--- src/rtl/fft_pkg.sv ---
// fft_pkg
//   Shared definitions for the SDF FFT pipeline, its reorder buffer and benches.
//   LOGN convention: an N-point frame uses LOGN = $clog2(N) index bits.
//   bitrev(value, logn) reverses the low logn bits of value. Upper bits of the
//   result are zero. logn must be a constant (elaboration-time) when used in RTL.
package fft_pkg;

    localparam int BITREV_MAX_BITS = 32;

    function automatic logic [31:0] bitrev(input logic [31:0] value, input int logn);
        logic [31:0] result;
        result = '0;
        for (int i = 0; i < BITREV_MAX_BITS; i++) begin
            if (i < logn) begin
                result[5'(i)] = value[5'(logn - 1 - i)];
            end
        end
        return result;
    endfunction

endpackage

--- src/rtl/reorder_ram.sv ---
// reorder_ram
//   Simple dual-port RAM for the bit-reversal reorder buffer. One synchronous
//   write port and one registered read port, both on clk. Contents are not reset.
// Ports
//   clk      in  1   clock
//   wr_en    in  1   write strobe
//   wr_addr  in  AW  write address (MSB selects the ping-pong bank)
//   wr_data  in  DW  write data
//   rd_addr  in  AW  read address (MSB selects the ping-pong bank)
//   rd_data  out DW  data at rd_addr, registered on clk
module reorder_ram
    import fft_pkg::*;
#(
    parameter int AW = 7,
    parameter int DW = 16
) (
    input  logic          clk,
    input  logic          wr_en,
    input  logic [AW-1:0] wr_addr,
    input  logic [DW-1:0] wr_data,
    input  logic [AW-1:0] rd_addr,
    output logic [DW-1:0] rd_data
);

    logic [DW-1:0] mem [2**AW];

    always_ff @(posedge clk) begin
        if (wr_en) begin
            mem[wr_addr] <= wr_data;
        end
    end

    always_ff @(posedge clk) begin
        rd_data <= mem[rd_addr];
    end

endmodule

--- src/rtl/bitrev_reorder.sv ---
// bitrev_reorder
//   Output-side reorder buffer for the SDF FFT. Captures each N-point frame that
//   arrives in bit-reversed index order and replays it in natural order, using
//   two ping-pong banks so back-to-back frames stream without gaps.
//
//   Streaming convention (no back-pressure): enable_in is high for every cycle
//   that carries a valid input sample; a frame is N consecutive enabled cycles,
//   and dropping enable_in discards any partial frame. enable_out is high for
//   exactly the N cycles that carry X[0]..X[N-1] of a completed frame; out_re and
//   out_im are forced to 0 whenever enable_out is low.
// Ports
//   clk         in  1      clock, all logic on posedge
//   rst_n       in  1      synchronous active-low reset
//   enable_in   in  1      input sample valid
//   in_re       in  WIDTH  real part, bit-reversed order
//   in_im       in  WIDTH  imag part, bit-reversed order
//   enable_out  out 1      output sample valid
//   out_re      out WIDTH  real part, natural order
//   out_im      out WIDTH  imag part, natural order
module bitrev_reorder
    import fft_pkg::*;
#(
    parameter int N     = 64,
    parameter int WIDTH = 8
) (
    input  logic             clk,
    input  logic             rst_n,
    input  logic             enable_in,
    input  logic [WIDTH-1:0] in_re,
    input  logic [WIDTH-1:0] in_im,
    output logic             enable_out,
    output logic [WIDTH-1:0] out_re,
    output logic [WIDTH-1:0] out_im
);

    localparam int              LOGN = $clog2(N);
    localparam logic [LOGN-1:0] LAST = LOGN'(N - 1);

    logic [LOGN-1:0]    wr_cnt;
    logic [LOGN-1:0]    wr_addr;
    logic               wr_bank;
    logic               wr_en;
    logic [LOGN-1:0]    rd_cnt;
    logic               rd_bank;
    logic               rd_active;
    logic               rd_valid;
    logic               frame_done;
    logic [2*WIDTH-1:0] rd_data;

    // Last sample of a frame is being accepted this cycle.
    assign frame_done = enable_in && (wr_cnt == LAST);
    assign wr_addr    = LOGN'(bitrev(32'(wr_cnt), LOGN));
    assign wr_en      = enable_in && rst_n;

    // Write side: wr_cnt wraps naturally at N, so a following frame can start
    // on the very next cycle. A drop of enable_in restarts the count without
    // flipping the bank, so a partial frame is simply overwritten later.
    always_ff @(posedge clk) begin
        if (!rst_n) begin
            wr_cnt  <= '0;
            wr_bank <= 1'b0;
        end else if (enable_in) begin
            wr_cnt <= wr_cnt + 1'b1;
            if (frame_done) begin
                wr_bank <= ~wr_bank;
            end
        end else begin
            wr_cnt <= '0;
        end
    end

    // Read side: a newly completed frame always takes priority, which gives a
    // seamless restart when it lands on the final read of the previous frame.
    // rd_valid tracks the address phase into the registered RAM output.
    always_ff @(posedge clk) begin
        if (!rst_n) begin
            rd_active <= 1'b0;
            rd_cnt    <= '0;
            rd_bank   <= 1'b0;
            rd_valid  <= 1'b0;
        end else begin
            rd_valid <= rd_active;
            if (frame_done) begin
                rd_active <= 1'b1;
                rd_cnt    <= '0;
                rd_bank   <= wr_bank;
            end else if (rd_active) begin
                rd_cnt <= rd_cnt + 1'b1;
                if (rd_cnt == LAST) begin
                    rd_active <= 1'b0;
                end
            end
        end
    end

    reorder_ram #(
        .AW(LOGN + 1),
        .DW(2 * WIDTH)
    ) u_ram (
        .clk    (clk),
        .wr_en  (wr_en),
        .wr_addr({wr_bank, wr_addr}),
        .wr_data({in_re, in_im}),
        .rd_addr({rd_bank, rd_cnt}),
        .rd_data(rd_data)
    );

    // Output stage: zero the data whenever no valid sample is presented.
    always_ff @(posedge clk) begin
        if (!rst_n) begin
            enable_out <= 1'b0;
            out_re     <= '0;
            out_im     <= '0;
        end else begin
            enable_out <= rd_valid;
            out_re     <= rd_valid ? rd_data[2*WIDTH-1:WIDTH] : '0;
            out_im     <= rd_valid ? rd_data[WIDTH-1:0]       : '0;
        end
    end

endmodule
--- config.mk ---
export PLATFORM = ihp-sg13g2
export DESIGN_NAME = bitrev_reorder
export DESIGN_NICKNAME = d
export VERILOG_FILES = /design/src/rtl/fft_pkg.sv /design/src/rtl/reorder_ram.sv /design/src/rtl/bitrev_reorder.sv
export SDC_FILE = /design/constraint.sdc
export NUM_CORES = 2
export LEC_CHECK = 0
export BUFFER_PORTS_ARGS = -buffer_cell sg13g2_buf_2
export CORE_MARGIN = 20
export CORE_UTILIZATION = 25
export CTS_CLUSTER_DIAMETER = 120
export DETAILED_ROUTE_END_ITERATION = 10
export GPL_TIMING_DRIVEN = 0
export HOLD_SLACK_MARGIN = 0.03
export SYNTH_ARGS = -nofsm -noshare
export SYNTH_HDL_FRONTEND = slang
export SYNTH_HIERARCHICAL = 1
export SYNTH_SLANG_ARGS = --single-unit
--- constraint.sdc ---
create_clock -name clk -period 2.05 [get_ports clk]
set_input_delay 0.5125 -clock clk [delete_from_list [all_inputs] [get_ports clk]]
set_output_delay 0.5125 -clock clk [all_outputs]
set_load 0.02 [all_outputs]
After elaboration in Yosys (flattened, before gate mapping)
Memory sizes are Yosys's and may differ from the RTL's. A register that Yosys moved wholly into a read port is not among the register bits.
Cells that the tools add are included.
{"block": "classes", "div": 0, "n_lt_le_gt_ge": 0, "muxes": 5, "addsub": 2, "shifts": 0, "bitwise": 2, "n_reduce_logical": 6, "mul": 0, "eq_ne": 2}
{"operator": "$add A6 B1 Y6 const B", "count": 2}
{"operator": "$eq A6 B6 Y1 const B", "count": 2}
{"operator": "$reduce_and A2 Y1", "count": 3}
{"operator": "$mux W1", "count": 5}
{"operator": "$logic_and A1 B1 Y1", "count": 2}
{"operator": "$not A1 Y1", "count": 2}
{"operator": "$reduce_or A2 Y1", "count": 1}
{"block": "word_totals", "mem_count": 1, "mem_bits_ro": 0, "in_bits": 19, "latchBits": 0, "wordCells": 27, "ramBits": 2048, "reg_bits": 33}
{"memory": "u_ram.mem", "words": 128, "width": 16, "read_ports": 1, "rd_ports_with_merged_regs": 1, "write_ports": 1, "line_no": "reorder_ram.sv:25", "text": "logic [DW-1:0] mem [2**AW];"}

Logic depth before layout (Yosys ltp)
{"block": "logic_depth", "ltp_word": 4, "ltp_mapped": 12}

Cells and area by module
The synthesis kept the hierarchy.
{"mod": "reorder_ram", "instances": 1, "seq_area_each_um2": 101112.9, "area_each_um2": 179623.6, "cells_each": 6262}
{"mod": "bitrev_reorder", "instances": 1, "seq_area_each_um2": 1616.6, "area_each_um2": 2288.0, "cells_each": 103}

Worst setup path after synthesis
OpenSTA, ideal clock, no wires.
{"block": "synth_timing", "path_type": "input to register", "from": "input rst_n", "to": "memory u_ram.mem[38][10]", "path_buffers": 6, "arrival_ps": 1625, "stages": 12, "required_time_ps": 1928, "setup_ps": 122, "setup_slack_ps": 303, "cell_sequence": "nand2_1 inv_1 buf_8 nor2b_2 buf_4 nand3_1 buf_4 buf_8 nor2_2 buf_8 buf_8 mux2_1"}
{"block": "synth_between", "elab_chain_len": 3}
{"element": "start, declared", "line_no": "bitrev_reorder.sv:27", "text": "input logic rst_n,"}
{"element": "$logic_and A1 B1 Y1", "line_no": "bitrev_reorder.sv:53", "text": "assign wr_en = enable_in && rst_n;"}
{"element": "net wr_en", "line_no": "bitrev_reorder.sv:42", "text": "logic wr_en;"}
{"element": "$mux W1", "line_no": "reorder_ram.sv:28", "text": "if (wr_en) begin"}
{"element": "$mux W1 (not written as such)", "line_no": "reorder_ram.sv:29", "text": "mem[wr_addr] <= wr_data;"}
{"element": "end, declared", "line_no": "reorder_ram.sv:25"}
The timed path passes the listed nets, and every way through them passes these cells.

==> results_dict.tcl <==
set metrics [dict create \
    gp_congestion 0.520 \
    antenna_left 0 \
    p_leak_nw 32800 \
    route.final.wire_length_um 659000 \
    synthTopCellsByCount "2187 x mux2_1, 2097 x dfrbpq_1, 509 x mux4_1" \
    finalNonFillerCells 9593 \
    clockRootBuffer "buf_16" \
    fin_worst_hold_slack_ns 0.254 \
    route.detailed.wl_per_inst_um 68.7 \
    die_area_mm2 0.797 \
    fin_ws_ns -0.702 \
    clock_latency_ns 0.46 \
    hold_violations 0 \
    drv_cap 0 \
    pwr_density_cell_mw_per_mm2 442 \
    fp-row-count 224 \
    cp.required_ns 2.20 \
    grt_start_max_net_pins 9 \
    fin_nets 9545 \
    core_mm2 0.722 \
    clkTransAtPathRegs_ns 0.03 \
    grt_overflow 0 \
    grt_pass1_wl_um 823000 \
    taps 0 \
    dp_cells 9007 \
    skew_ns 0.0229 \
    yosysWarnings 4 \
    grt_pass1_vias 65900 \
    synth_cell_types 41 \
    start_util 0.252 \
    antenna_found_initial 24 \
    register_area_mm2 0.103 \
    syn_area_mm2 0.182 \
    violations "fanout limit, setup timing" \
    synth_area_leader_cell "dfrbpq_1" \
    drv_slew 0 \
    multiInputGateArea_mm2 0.0667 \
    synth.most_common_cell "mux2_1" \
    hold_buffers 0 \
    cts_tree "built" \
    ys_seq_area_frac 0.565 \
    ys_ff_latch 2097 \
    worstPathArrival_ns 2.90 \
    setup_violations 59 \
    rsz0062_at_grt "true" \
    vias 67700 \
    via_per_inst 7.05 \
    hpwlAfterDp_um 520000 \
    drt_iter0_drc 6724 \
    route.detailed.drc 0 \
    cp-start-kind "flop" \
    cts.sinks 2097 \
    outcome "complete, but fails checks" \
    post-place-ws_ns -4.47 \
    portBuffers 19 \
    die_w_um 893 \
    max_freq_mhz 363 \
    grt_usage 0.102 \
    cts_max_level 6 \
    cp_max_fo 8 \
    critPathCaptureType "flop" \
    vdd_drop_max_mv 11.3 \
    drive_gt1_frac 0.146 \
    tns_ns -7.74 \
    cts_buffers 338 \
    layout_min_cycle_time_ns 2.75 \
    fin_crit_sh 1.34 \
    min_path_type "reg -> reg" \
    critPathKind "reg -> reg" \
    fp.dieH_um 893 \
    syn_inst 6365 \
    utilization 0.316 \
    fanout_violations 2 \
    n_fill_cell 44400 \
    ys.flop_type "dfrbpq_1" \
    maxSlewHeadroom 0.650 \
    avgSynthCellArea_um2 28.6 \
    first_pass_iters 7 \
    syn2layout_area_growth_pct 25.2 \
    io_pins 36 \
    yosys.area.top_type_share 0.565 \
    clock_path_buffers 4 \
    worstMarginPinSlew_ns 0.877 \
    ys_top_cells_by_area "dfrbpq_1 56%, mux2_1 22%, mux4_1 11%" \
]
==> power by group <==
| group | switching [mW] | total [mW] | internal (mW) |
|---|---|---|---|
| Sequential | 0.108 | 56.0 | 55.9 |
| Combinational | 1.78 | 2.45 | 0.667 |
| Clock | 14.2 | 42.3 | 28.0 |
==> critical path: stages, from the launching register on <==
cell and delay (ns):
dfrbpq_2 0.21, buf_8 0.12, buf_16 0.11, buf_8 0.11, buf_8 0.14, buf_8 0.13
buf_8 0.12, nor2_2 0.34, a221oi_1 0.26, o21ai_1 0.30, nand4_1 0.55
==> timing repair <==
action                     CTS  global route
cloned                       0             0
gates resized for setup    787           154
setup endpoints to repair  891           477
pin swaps                   76            59
setup buffers              112            71
==> cell type report <==
type                    instances  share of cell area
tie cells                    2097              0.0668
diodes                          7            0.000167
plain buffers                 750              0.0597
repair buffers                729              0.0496
multi-input cells            3480               0.293
inverters                      33            0.000852
clock buffers                 395              0.0787
clock inverters                 5            0.000167
flip-flops and latches       2097               0.451
==> per-stage QoR <==
stage / power (mW) / cell area [um2]
after CTS: 100 / 226000
after floorplan: 57.7 / 197000
after global placement: 58.5 / 197000
after global routing: 102 / 228000
after detailed placement: 58.7 / 201000
final: 101 / 228000
==> final timing paths <==
check | cells after the start | slack, ns | to | startpoint
max | 10 | -0.70 | u_ram/rd_data[14] | rd_cnt[3]
min | 1 | 0.25 | out_re[5] | u_ram/rd_data[13]
max reg2reg | 10 | -0.70 | u_ram/rd_data[14] | rd_cnt[3]
min reg2reg | 1 | 0.25 | out_re[5] | u_ram/rd_data[13]
==> cells by family after synthesis <==
| group | synth area share |
|---|---|
| multiplexers | 0.325 |
| buffers and inverters | 0.0697 |
| AO/OA/AOI/OAI | 0.0153 |
| XOR/XNOR | 0.000638 |
| other | 0.0000798 |
| AND/OR/NAND/NOR | 0.0248 |
| flip-flops | 0.565 |
==> registers in the layout, summed over array words and instances, names as in the netlist <==
| name | flops |
|---|---|
| rd_active | 1 |
| rd_cnt | 6 |
| rd_valid | 1 |
| wr_cnt | 6 |
| out_im | 8 |
| wr_bank | 1 |
| u_ram/rd_data | 16 |
| rd_bank | 1 |
| u_ram/mem | 2048 |
| out_re | 8 |
| enable_out | 1 |
==> metal layers <==
| layer | global-route usage | part of all wire | wire [um] |
|---|---|---|---|
| Metal5 | 0.00867 | 0.027 | 17900 |
| Metal4 | 0.0182 | 0.086 | 56600 |
| Metal3 | 0.180 | 0.48 | 315000 |
| Metal2 | 0.203 | 0.41 | 269000 |
==> cells in the final DEF (no fill, tap or decap), types with 12 or more instances in the layout <==
master    count
a21oi_1      36
a221oi_1     57
nand3_1      32
mux4_1      509
buf_1       565
mux2_1     2182
buf_2       185
inv_1        30
dfrbpq_1   2091
buf_8       316
buf_16      579
nand2b_1     66
nor2_1      137
a21oi_2      12
o21ai_1      89
nand2_1      93
nand4_1      27
a22oi_1      54
nor2_2       18
tiehi      2097
buf_4       229
nor2b_1      29
and2_1       41
No activity file was read; power rests on OpenSTA's default activity.
